==> src/rtl/dmem_lsu.sv <==
// dmem_lsu: MEM-stage load/store unit. Turns byte/halfword/word accesses into
// word-aligned valid/ready bus requests with byte enables, extends load data,
// stalls the pipeline until the bus answers, and flags misalignment/timeouts.

`ifndef MEMORY_MODE_WIDTH
`define MEMORY_MODE_WIDTH 2
`endif
`ifndef BYTE_MEMORY_MODE
`define BYTE_MEMORY_MODE 2'b00
`endif
`ifndef HALFWORD_MEMORY_MODE
`define HALFWORD_MEMORY_MODE 2'b01
`endif
`ifndef WORD_MEMORY_MODE
`define WORD_MEMORY_MODE 2'b10
`endif

module dmem_lsu #(
  parameter int unsigned ADDR_WIDTH     = 32,
  parameter int unsigned TIMEOUT_CYCLES = 255
) (
  input  logic                          clk,
  input  logic                          rst,
  input  logic                          D_MEM_read,
  input  logic                          D_MEM_write,
  input  logic [`MEMORY_MODE_WIDTH-1:0] D_MEM_mode,
  input  logic                          load_unsigned,
  input  logic [ADDR_WIDTH-1:0]         addr,
  input  logic [31:0]                   wdata,
  output logic                          stall,
  output logic [31:0]                   rdata,
  output logic                          misaligned,
  output logic                          access_fault,
  output logic                          bus_req_valid,
  input  logic                          bus_req_ready,
  output logic                          bus_we,
  output logic [ADDR_WIDTH-1:0]         bus_addr,
  output logic [3:0]                    bus_be,
  output logic [31:0]                   bus_wdata,
  input  logic                          bus_rsp_valid,
  input  logic [31:0]                   bus_rsp_data,
  input  logic                          bus_rsp_err
);

  typedef enum logic [1:0] {
    IDLE     = 2'd0,
    REQ      = 2'd1,
    WAIT_RSP = 2'd2,
    DONE     = 2'd3
  } state_e;

  state_e                          state_q, state_d;
  logic [ADDR_WIDTH-1:0]           addr_q;
  logic [`MEMORY_MODE_WIDTH-1:0]   mode_q;
  logic                            uns_q;
  logic                            we_q;
  logic [3:0]                      be_q;
  logic [31:0]                     wdata_q;
  logic [31:0]                     rdata_q, rdata_d;
  logic [31:0]                     cnt_q, cnt_d;

  logic                            req;
  logic                            mis;
  logic [3:0]                      be_new;
  logic [31:0]                     wdata_new;
  logic [31:0]                     load_ext;
  logic                            timeout_hit;
  logic                            latch_en;
  logic                            stall_c;
  logic                            mis_c;
  logic                            fault_c;
  logic                            valid_c;

  assign req = D_MEM_read | D_MEM_write;
  assign timeout_hit = (TIMEOUT_CYCLES != 0) && (cnt_q == TIMEOUT_CYCLES);

  // Misalignment check, byte enables and lane-replicated store data for the incoming access
  always_comb begin
    mis       = 1'b0;
    be_new    = 4'b1111;
    wdata_new = '0;
    case (D_MEM_mode)
      `BYTE_MEMORY_MODE: begin
        be_new = 4'b0001 << addr[1:0];
        if (D_MEM_write) wdata_new = {4{wdata[7:0]}};
      end
      `HALFWORD_MEMORY_MODE: begin
        mis    = addr[0];
        be_new = 4'b0011 << addr[1:0];
        if (D_MEM_write) wdata_new = {2{wdata[15:0]}};
      end
      default: begin
        mis    = (addr[1:0] != 2'b00);
        be_new = 4'b1111;
        if (D_MEM_write) wdata_new = wdata;
      end
    endcase
  end

  // Lane selection and sign/zero extension of the returned read word
  always_comb begin
    load_ext = bus_rsp_data;
    case (mode_q)
      `BYTE_MEMORY_MODE: begin
        load_ext = {{24{~uns_q & bus_rsp_data[8*addr_q[1:0] + 7]}},
                    bus_rsp_data[8*addr_q[1:0] +: 8]};
      end
      `HALFWORD_MEMORY_MODE: begin
        if (addr_q[1])
          load_ext = {{16{~uns_q & bus_rsp_data[31]}}, bus_rsp_data[31:16]};
        else
          load_ext = {{16{~uns_q & bus_rsp_data[15]}}, bus_rsp_data[15:0]};
      end
      default: load_ext = bus_rsp_data;
    endcase
  end

  // Next-state, handshake and pulse outputs of the access FSM
  always_comb begin
    state_d  = state_q;
    cnt_d    = cnt_q;
    rdata_d  = rdata_q;
    latch_en = 1'b0;
    stall_c  = 1'b0;
    mis_c    = 1'b0;
    fault_c  = 1'b0;
    valid_c  = 1'b0;
    case (state_q)
      IDLE: begin
        if (req) begin
          if (mis) begin
            mis_c = 1'b1;
          end else begin
            stall_c  = 1'b1;
            latch_en = 1'b1;
            state_d  = REQ;
          end
        end
      end
      REQ: begin
        stall_c = 1'b1;
        valid_c = 1'b1;
        if (bus_req_ready) begin
          cnt_d   = '0;
          state_d = WAIT_RSP;
        end
      end
      WAIT_RSP: begin
        stall_c = 1'b1;
        if (cnt_q != '1) cnt_d = cnt_q + 32'd1;
        if (bus_rsp_valid) begin
          if (bus_rsp_err) fault_c = 1'b1;
          else if (!we_q)  rdata_d = load_ext;
          state_d = DONE;
        end else if (timeout_hit) begin
          fault_c = 1'b1;
          state_d = DONE;
        end
      end
      default: begin
        // Inputs seen here belong to the instruction that just completed
        state_d = IDLE;
      end
    endcase
  end

  // State, timeout counter, load result and latched request fields
  always_ff @(posedge clk) begin
    if (rst) begin
      state_q <= IDLE;
      cnt_q   <= '0;
      rdata_q <= '0;
      addr_q  <= '0;
      mode_q  <= '0;
      uns_q   <= 1'b0;
      we_q    <= 1'b0;
      be_q    <= '0;
      wdata_q <= '0;
    end else begin
      state_q <= state_d;
      cnt_q   <= cnt_d;
      rdata_q <= rdata_d;
      if (latch_en) begin
        addr_q  <= addr;
        mode_q  <= D_MEM_mode;
        uns_q   <= load_unsigned;
        we_q    <= D_MEM_write;
        be_q    <= be_new;
        wdata_q <= wdata_new;
      end
    end
  end

  // Bus fields are only presented while the request is held, so they read 0 otherwise
  always_comb begin
    bus_req_valid = valid_c;
    bus_we        = 1'b0;
    bus_addr      = '0;
    bus_be        = '0;
    bus_wdata     = '0;
    if (state_q == REQ) begin
      bus_we    = we_q;
      bus_addr  = {addr_q[ADDR_WIDTH-1:2], 2'b00};
      bus_be    = be_q;
      bus_wdata = wdata_q;
    end
  end

  assign stall        = stall_c & ~rst;
  assign misaligned   = mis_c & ~rst;
  assign access_fault = fault_c & ~rst;
  assign rdata        = rdata_q;

endmodule
==> config.mk <==
export PLATFORM = asap7
export DESIGN_NAME = dmem_lsu
export DESIGN_NICKNAME = d
export VERILOG_FILES = /design/src/rtl/dmem_lsu.sv
export SDC_FILE = /design/constraint.sdc
export NUM_CORES = 1
export LEC_CHECK = 0
export ABC_AREA = 1
export BUFFER_PORTS_ARGS = -buffer_cell BUFx2_ASAP7_75t_R
export CELL_PAD_IN_SITES_DETAIL_PLACEMENT = 2
export CELL_PAD_IN_SITES_GLOBAL_PLACEMENT = 2
export CORE_MARGIN = 2.5
export CORE_UTILIZATION = 37
export CORNER = TC
export CTS_CLUSTER_DIAMETER = 10
export DETAILED_ROUTE_END_ITERATION = 10
export PLACE_DENSITY = 0.95
export SLEW_MARGIN = 20
export SYNTH_ARGS = -nofsm -noshare
export SYNTH_HDL_FRONTEND = slang
export SYNTH_SLANG_ARGS = --single-unit
==> constraint.sdc <==
# times in ps, capacitances in fF
create_clock -name clk -period 580 [get_ports clk]
set_clock_uncertainty 20 [all_clocks]
set_input_delay 116 -clock clk [delete_from_list [all_inputs] [get_ports clk]]
set_output_delay 116 -clock clk [all_outputs]
set_load 2 [all_outputs]
# Word-level counts from Yosys, hierarchy flattened
# Cells that the tools add are included.
# Widths: inputs -> output; s select.
word_totals:
  reg_bits: 138
  output_inout_bits: 105
  wordCells: 81
  inputBits: 106
classes:
  n_eq_ne: 11
  n_shift: 3
  n_bitwise: 11
  n_lt_le_gt_ge: 1
  mux: 35
  reduce_logical: 9
  add_sub_neg: 2
ops:
  columns: ["cell", "count"]
  rows:
  - ["$mux 32", 8]
  - ["$pmux 32 s2", 3]
  - ["$add 32x1->32 const B", 1]
  - ["$eq 32x8->1 const B", 1]
  - ["$ne 32x32->1 const B", 1]
  - ["$shiftx 32x6->8", 1]
  - ["$mux 1", 13]
  - ["$mux 2", 5]
  - ["$ne 2x2->1 const B", 4]
  - ["$pmux 4 s2", 1]
  - ["$reduce_and 4->1", 2]
  - ["$add 5x3->6 const B", 1]
  - ["$and 1x1->1", 6]
  - ["$eq 2x1->1 const B", 3]
  - ["$logic_not 2->1", 3]
  - ["$lt 6x6->1 const B", 1]
  - ["$pmux 2 s3", 1]
  - ["$bmux 1 s5", 1]
  - ["$mux 4", 1]
  - ["$not 1->1", 4]
  - ["$pmux 1 s2", 2]
  - ["$reduce_bool 2->1", 2]
  - ["$shl 1x2->4 const A", 1]
  - ["$shl 2x2->4 const A", 1]
  - ["other kinds (5)", 5]

# Longest topological paths before layout
# Gate-level depths: netlist of run 1.
logic_depth:
  ltp_word: 6
  depth_mapped: 10
  ltp_nobuf: 8

# Worst setup path after synthesis of run 1
# Ideal clock, no wire load.
synth_timing:
  path_type: "in2out"
  from: "in D_MEM_mode[1]"
  to: "out stall"
  path_buffers: 2
  cell_stages: 8
  arrival_ps: 295.9
  setup_slack_ps: 148.1
  cell_sequence: "BUFx6f -> INVx2 -> AND3x1 -> OAI21x1 -> NAND2x2 -> NOR2x2 -> BUFx3 -> AO21x1"
synth_between:
  elab_chain_cells: 6
  elab_cells_between_ends: 7
  classes_between: "eq/ne: 1; mux: 4; bitwise: 1; reduce/logical: 1"
synth_lines:
  columns: ["item", "line_no", "source"]
  rows:
  - ["start, declared", "26", "input logic [`MEMORY_MODE_WIDTH-1:0] D_MEM_mode,"]
  - ["$eq 2x1->1 or $logic_not 2->1 (tied branches)", "82", "case (D_MEM_mode)"]
  - ["$pmux 1 s2 *", "82", null]
  - ["$mux 1 *", "131", "if (mis) begin"]
  - ["$mux 1 *", "130", "if (req) begin"]
  - ["$pmux 1 s2 *", "128", "case (state_q)"]
  - ["$and 1x1->1 *", "209", "assign stall = stall_c & ~rst;"]
  - ["end, declared", "30", "output logic stall,"]
# Mark *: on every way between the ends. The rest lies on a longest branch, timed or not.

# Final worst setup path of run 1
layout_timing:
  from: "reg state_q[1]"
  to: "out stall"
layout_between:
  elab_chain_cells: 4
  elab_cells_between_ends: 6
  classes_between: "eq/ne: 2; mux: 1; bitwise: 1; reduce/logical: 2"
layout_lines:
  columns: ["item", "line_no", "source"]
  rows:
  - ["start, declared", "52", "state_e state_q, state_d;"]
  - ["start signal, assigned", "180", "state_q <= state_d;"]
  - ["$eq 2x1->1 or $eq 2x2->1 (tied branches)", "128", null]
  - ["$reduce_or 2->1 (no line)", null, null]
  - ["$pmux 1 s2 *", "128", null]
  - ["$and 1x1->1 *", "209", null]
# Marks and branches as above.

==> flow_summary.ini, run 1 <==
[global_routing]
m3_usage_pct = 16.8
grt_max_degree = 76
grtUsagem2_pct = 16.7
grt_usage_pct = 8.21
grt_pass1_wl_mm = 5.79
grt_busiest_layer = M3
grt_pass1_vias = 9903
globalRouteOverflowTotal = 0
use_m4_pct = 3.45

[die]
io-pin-count = 211
coreArea_um2 = 341
fp.dieH_um = 23.6
die_area_um2 = 558
rows = 68
die_w_um = 23.6
start_util_pct = 37.6

[logic_synthesis]
synthTopCellsByArea = DFFHQNx1, AOI21x1, NAND2x1
synth.top_cell.area_share_pct = 31.4
postSynthCellCount = 1104
ys_top_cells_by_count = INVx1, DFFHQNx1, AOI21x1
synth.avg_cell_area_um2 = 0.116
synth_ff_type = DFFHQNx1
synth_area_um2 = 128
ys_seq_area_share_pct = 31.4
synth_largest_area_cell = DFFHQNx1
synth-async-reset-ratio_pct = 0
ys_ff_latch = 138
synth_cell_types = 35
synth_warnings = 1
yosysMostFrequentCell = INVx1

[cts]
cts_sinks = 138
ctsLongestPathBuffers = 2
clk_pin_slew_worst_paths_ps = 18
cts_resized = 0
cts_made_buffers = 17
post-cts-setup-buffers = 0
clkLatencyLatePin_ps = 85
hold_buffers = 0
htreeDepth = 4
cts_tree = done
cts_root_buf = BUFx4

[timing]
relSlewSlack_pct = 28.8
worst_pin_slew_ps = 228
fin_crit_ps = 493
clock.fmax_ghz = 2.03
setup_viol_count_final = 0
slew_viol_final = 0
fin_ws_ps = 86.6
rsz0062_at_grt = false
min_period_over_period_pct = 85.1
setup-tns-final_ps = 0
finalHoldViolCount = 0

[pwr]
power.density_mw_per_mm2 = 5240
vdd_ir_drop_max_uv = 2010
p_leak_nw = 133

[placed_design]
pre_cts_slack_ps = 99.2
io_buffers = 208
dpl_cell_area_um2 = 142
hpwl_mm = 2.95
place_congestion = 0.571

[worst_setup_path]
path_buf_inv = 2
crit_chain = AND2x2, INVx1, NOR2x2, AO21x1, BUFx2
ff2ff_setup_slack_ps = 113
crit_arrival_ps = 357
crit_family = flip-flops
cp-end-kind = output port
crit_path_max_incr_delay_ps = 103
crit_fanout = 24
cp_slowest_cell = DFFHQNx2
worst_setup_path_start_kind = flip-flop
worstSetupPathType = reg2out
critPathRequiredTime_ps = 444

[final_layout]
fin_util_pct = 43.2
fin_area_um2 = 147
num_antenna_cells = 0
layout.nets = 1375
area_growth_pct = 14.9
drive_gt1_share_pct = 30.3

[detailed_routing]
first_pass_iters = 4
viasPerCell = 6.98
finalWirelength_mm = 3.85
final_antenna_net_count = 0
num_vias = 9896
drc = 0
drt_iter0_drc = 154
wl_per_cell_um = 2.72

[run]
cap_violations = 0

[hold_path]
hold_class = reg2reg

[outcome]
status = finished, final reports clean
layer usage:
metal,wire [µm],vias to the layer above,share of wire (%)
M7,0,-,0
M6,0,0,0
M5,218,0,5.7
M4,349,147,9.1
M3,1840,431,48
M2,1440,5418,38
M1,-,3900,-
layout make-up:
type	count	area, µm²
fill	2204	194
clock buffer	25	4.71
tie	2	0.0875
timing repair buffer	225	16.8
sequential	138	40.3
inverter	172	7.65
multi-input combinational	713	73.3
tap	136	3.97
clock inverter	7	0.612
per-stage QoR:
step | hold slack, ps | power [mW] | std cells
after global routing | 29.0 | 0.795 | 1418
after detailed placement | 33.4 | 0.491 | 1386
after CTS | 30.6 | 0.777 | 1418
final | 32.6 | 0.772 | 1418
after floorplan | 31.3 | 0.460 | 1105
after global placement | 32.7 | 0.487 | 1386
cell families after synthesis:
family	count (synthesis)	share of synthesized area, %
other	1	0.0341
and+or+nand+nor	373	26.9
buffers and inverters	252	11.5
DFF	138	31.4
xor gates and xnor gates	16	2.00
AOI/OAI and AO/OA	324	28.2
cells in the final DEF (no fill, tap or decap), types with 10 or more instances in the layout:
master / netlist / final
AOI211x1: 10 / 10
BUFx2: 54 / 209
INVx1: 167 / 166
AOI21x1: 116 / 116
BUFx10: 0 / 18
AND2x2: 41 / 41
BUFx3: 9 / 15
AND3x1: 99 / 99
DFFHQNx1: 138 / 137
NAND2x1: 107 / 107
AO21x1: 58 / 58
OAI21x1: 68 / 68
OA21x2: 45 / 45
XOR2x2: 16 / 16
NOR2x1: 86 / 86
final timing paths:
| kind | start | endpoint | cells past startpoint |
|---|---|---|---|
| setup reg to reg | state_q[1] | rdata[6] | 9 |
| hold / removal | addr_q[17] | addr_q[17] | 1 |
| setup / recovery | state_q[1] | stall | 5 |
| hold reg to reg | addr_q[17] | addr_q[17] | 1 |
state kept, by name, indices dropped and copies added, names as in the netlist:
signal,cells
cnt_q,32
be_q,4
rdata,32
state_q,2
mode_q,2
wdata_q,32
we_q,1
addr_q,32
uns_q,1
power by group:
part	internal (mW)	total [mW]	leakage, nW	switching [mW]
Clock	0.170	0.291	7.62	0.121
Combinational	0.0582	0.158	95.0	0.0993
Sequential	0.308	0.323	30.7	0.0150
Note: power is estimated with default switching activity, not from simulation.
==> inputs of run 2 (changes only) <==
ABC_AREA = not set   (was 1)
==> flow_summary.ini, run 2 <==
[timing]
setup_viol_count_final = 0
rsz0062_at_grt = false
min_period_over_period_pct = 88.5
setup-tns-final_ps = 0
finalHoldViolCount = 0
fin_crit_ps = 513
slew_viol_final = 0
relSlewSlack_pct = 32.7
clock.fmax_ghz = 1.95
worst_pin_slew_ps = 215

[worst_setup_path]
crit_fanout = 43
cp_slowest_cell = DFFHQNx1
worstSetupPathType = reg2out
path_buf_inv = 3
worst_setup_path_start_kind = flip-flop
cp-end-kind = output port
critPathRequiredTime_ps = 444
crit_chain = INVx1, NAND2x1, BUFx6f, NOR2x1, BUFx2
crit_arrival_ps = 377
ff2ff_setup_slack_ps = 173
crit_path_max_incr_delay_ps = 72
crit_family = buffers and inverters

[final_layout]
drive_gt1_share_pct = 42.1
fillers = 1883
multi_input_area_um2 = 60.8
final_cell_mix = BUFx2, DFFHQNx1, INVx1, OA211x2, NOR2x1
fin_area_um2 = 131
layout.nets = 1136
num_antenna_cells = 0
mostFrequentLayoutCell = BUFx2
regArea_um2 = 40.2
area_growth_pct = 18.9

[die]
io-pin-count = 211
die_w_um = 22.3
coreArea_um2 = 293
fp.dieH_um = 22.3
start_util_pct = 37.7
rows = 63
die_area_um2 = 496

[pwr]
swShare_pct = 29.2
p_leak_nw = 118
p_int_uw = 565
vdd_ir_drop_max_uv = 2000
pwr-share-seq_pct = 40.6
p_clk_share_pct = 40.4
combPwrFrac_pct = 19.0
switching_power_uw = 233
power.density_mw_per_mm2 = 6080

[logic_synthesis]
yosysMostFrequentCell = DFFHQNx1
ys_top_cells_by_count = DFFHQNx1, INVx1, OA211x2
ys_seq_area_share_pct = 36.5
synth_warnings = 1
ys_ff_latch = 138
synthTopCellsByArea = DFFHQNx1, OA211x2, NOR2x1
postSynthCellCount = 866
synth-async-reset-ratio_pct = 0
synth_ff_type = DFFHQNx1
synth_area_um2 = 110
synth.avg_cell_area_um2 = 0.127
synth_largest_area_cell = DFFHQNx1
synth.top_cell.area_share_pct = 36.5
synth_cell_types = 35

[detailed_routing]
wl_per_cell_um = 2.98
m3_length_mm = 1.64
drc = 0
wl_m2_mm = 1.19
finalWirelength_mm = 3.48
final_antenna_net_count = 0
viasPerCell = 7.60
num_vias = 8887
first_pass_iters = 4
drt_iter0_drc = 247
m4_length_um = 466

[global_routing]
grt_pass1_wl_mm = 5.18
grt_usage_pct = 8.25
grt_pass1_vias = 8780
globalRouteOverflowTotal = 0
grt_max_degree = 62

[placed_design]
io_buffers = 208
place_congestion = 0.546
dpl_cell_area_um2 = 125
hpwl_mm = 2.69

[cts]
cts_root_buf = BUFx4
cts_resized = 0
post-cts-setup-buffers = 0
cts_tree = done
clk_pin_slew_worst_paths_ps = 16
ctsLongestPathBuffers = 2
cts_sinks = 138
clkLatencyLatePin_ps = 85
cts_made_buffers = 17
hold_buffers = 0
htreeDepth = 4

[run]
cap_violations = 0

[outcome]
status = finished, final reports clean

[hold_path]
hold_class = reg2reg
==> run 2: cell type report <==
cell class / instances / area share (%)
well taps: 126 / 2.80
multi-input cells: 571 / 46.3
inverters: 81 / 2.71
repair buffers: 219 / 12.4
tie cells: 2 / 0.0666
clock inverters: 10 / 1.32
flip-flops and latches: 138 / 30.7
clock buffers: 22 / 3.71
==> run 2: final timing paths <==
check,start,end,cells past startpoint
worst max register to register,state_q[0],rdata[17],6
worst max-delay path,state_q[0],bus_addr[31],5
worst min-delay path,cnt_q[31],cnt_q[31],1
worst min register to register,cnt_q[31],cnt_q[31],1
==> run 2: metrics by stage <==
stage	hold WS (ps)	setup WS, ps	utilization, %	cells	power, mW
4_1_cts	36.0	74.2	44.8	1169	0.802
2_1_floorplan	33.1	158	-	867	0.451
6_report	35.5	66.5	44.8	1169	0.799
3_5_place_dp	35.3	126	42.5	1137	0.486
3_3_place_gp	34.6	129	42.5	1137	0.483
5_1_grt	34.2	48.4	44.8	1169	0.817
==> run 2: cell families (layout without fill, tap and decap cells) <==
group / after synthesis / count (layout) / synth area share, %
other cells: 1 / 2 / 0.0396
buf+inv: 156 / 332 / 8.43
flops: 138 / 138 / 36.5
compound gates: 256 / 256 / 28.7
simple gates: 315 / 315 / 26.4
==> run 2: power by group through the flow <==
stage                     combinational [mW]  clock (mW)  sequential, mW
after floorplan                        0.120           0           0.331
after global placement                 0.150           0           0.333
after detailed placement               0.152           0           0.334
after CTS                              0.153       0.324           0.324
after global routing                   0.160       0.333           0.325
final                                  0.152       0.323           0.324
==> run 2: routing by layer <==
layer	up-vias	part of all wire, %	track usage [%]
M4	142	13	5.73
M2	4858	34	15.3
M5	0	5.0	2.95
M3	502	47	16.4
M6	0	0	0
M7	-	0	0
M1	3385	-	-
==> inputs of run 3 (changes only) <==
CELL_PAD_IN_SITES_DETAIL_PLACEMENT = not set   (was 2)
CELL_PAD_IN_SITES_GLOBAL_PLACEMENT = not set   (was 2)
CORE_UTILIZATION = 55   (was 37)
PLACE_DENSITY = 0.94   (was 0.95)
==> flow_summary.ini, run 3 (same netlist as run 2, synthesis figures left out) <==
[final_layout]
fin_area_um2 = 129
fin_util_pct = 66.7
stdcell_count = 1145
layout.nets = 1136
num_antenna_cells = 0
drive_gt1_share_pct = 42.1
mostFrequentLayoutCell = BUFx2
area_growth_pct = 17.3
final_cell_mix = BUFx2, DFFHQNx1, INVx1, OA211x2, NOR2x1
fillers = 945

[die]
start_util_pct = 56.9
die_w_um = 19.2
die_area_um2 = 367
rows = 51
coreArea_um2 = 194
fp.dieH_um = 19.2
io-pin-count = 211

[cts]
cts_sinks = 138
hold_buffers = 0
post-cts-setup-buffers = 0
cts_resized = 0
cts_made_buffers = 17
ctsLongestPathBuffers = 2
htreeDepth = 4
clk_pin_slew_worst_paths_ps = 16
clkLatencyLatePin_ps = 83
cts_root_buf = BUFx4
cts_tree = done

[timing]
min_period_over_period_pct = 86.9
relSlewSlack_pct = 28.6
finalHoldViolCount = 0
clock.fmax_ghz = 1.99
slew_viol_final = 0
fin_crit_ps = 504
setup-tns-final_ps = 0
hold_slack_ps = 36.0
setup_viol_count_final = 0
worst_pin_slew_ps = 228
fin_ws_ps = 76.3
rsz0062_at_grt = false

[pwr]
pwr-share-seq_pct = 42.6
vdd_ir_drop_max_uv = 2200
p_int_uw = 540
power.density_mw_per_mm2 = 5880
combPwrFrac_pct = 19.9
p_clk_share_pct = 37.5
swShare_pct = 29.0
switching_power_uw = 220
fin_total_pwr_uw = 761
p_leak_nw = 117

[worst_setup_path]
r2r-start = state_q[0]
crit_arrival_ps = 368
worstSetupStartpoint = state_q[0]
critPathRequiredTime_ps = 444
crit_fanout = 42
rr_endpoint = rdata[12]
worst_setup_path_start_kind = flip-flop
cp-end-kind = output port
ff2ff_setup_slack_ps = 158
worstSetupPathType = reg2out
reg2reg_depth = 5

[hold_path]
whs_endpoint = cnt_q[5]
hold_class = reg2reg
hold_depth = 1
hp-start = cnt_q[5]

[outcome]
status = finished, final reports clean

[run]
cap_violations = 0

[placed_design]
dpl_cell_area_um2 = 124
hpwl_mm = 2.23
place_congestion = 0.560
pre_cts_slack_ps = 128
io_buffers = 208
place_inst = 1113

[detailed_routing]
m4_length_um = 557
first_pass_iters = 4
drt_iter0_drc = 240
wl_m2_um = 886
m3_length_mm = 1.30
wl_per_cell_um = 2.56
final_antenna_net_count = 0
finalWirelength_mm = 2.93
viasPerCell = 7.73
num_vias = 8856
drc = 0

[global_routing]
grt_usage_pct = 9.42
grt_pass1_vias = 8178
grt_max_degree = 108
grt_pass1_wl_mm = 4.43
globalRouteOverflowTotal = 0
-- run 3: worst max path at each step --
stage / depth (start not counted) / to / slack, ps
CTS: 5 / bus_addr[30] / 84
finish: 5 / bus_addr[4] / 76
floorplan: 6 / stall / 158
global placement: 6 / stall / 130
detailed placement: 6 / stall / 128
global route: 5 / bus_addr[4] / 63
-- run 3: power groups by stage --
| stage | Combinational (mW) | Clock, mW | Sequential, mW |
|---|---|---|---|
| 2_1_floorplan | 0.120 | 0 | 0.331 |
| 3_3_place_gp | 0.148 | 0 | 0.333 |
| 3_5_place_dp | 0.149 | 0 | 0.333 |
| 4_1_cts | 0.150 | 0.286 | 0.325 |
| 5_1_grt | 0.157 | 0.295 | 0.325 |
| 6_report | 0.151 | 0.285 | 0.324 |
-- run 3: layout make-up --
cell class              instances  area (µm²)  area share [%]
multi-input cells             571        60.8            47.0
flip-flops and latches        138        40.2            31.1
repair buffers                219        16.3            12.6
clock buffers                  22        4.32            3.33
inverters                      81        3.56            2.75
well taps                     102        2.97            2.30
clock inverters                10        1.17           0.901
tie cells                       2      0.0875          0.0676
-- run 3: metal layers --
metal	up-vias	track usage (%)	share of wire [%]
M1	3385	-	-
M2	4582	18.0	30
M3	751	17.2	44
M4	136	7.75	19
M5	2	3.67	6.2
M6	0	0	0.034
M7	-	0	0
-- run 3: critical path: stages (launching register included) --
cell	delay, ps
DFFHQNx1	72
INVx1	21
NAND2x1	63
BUFx6f	56
NOR2x1	23
BUFx2	27
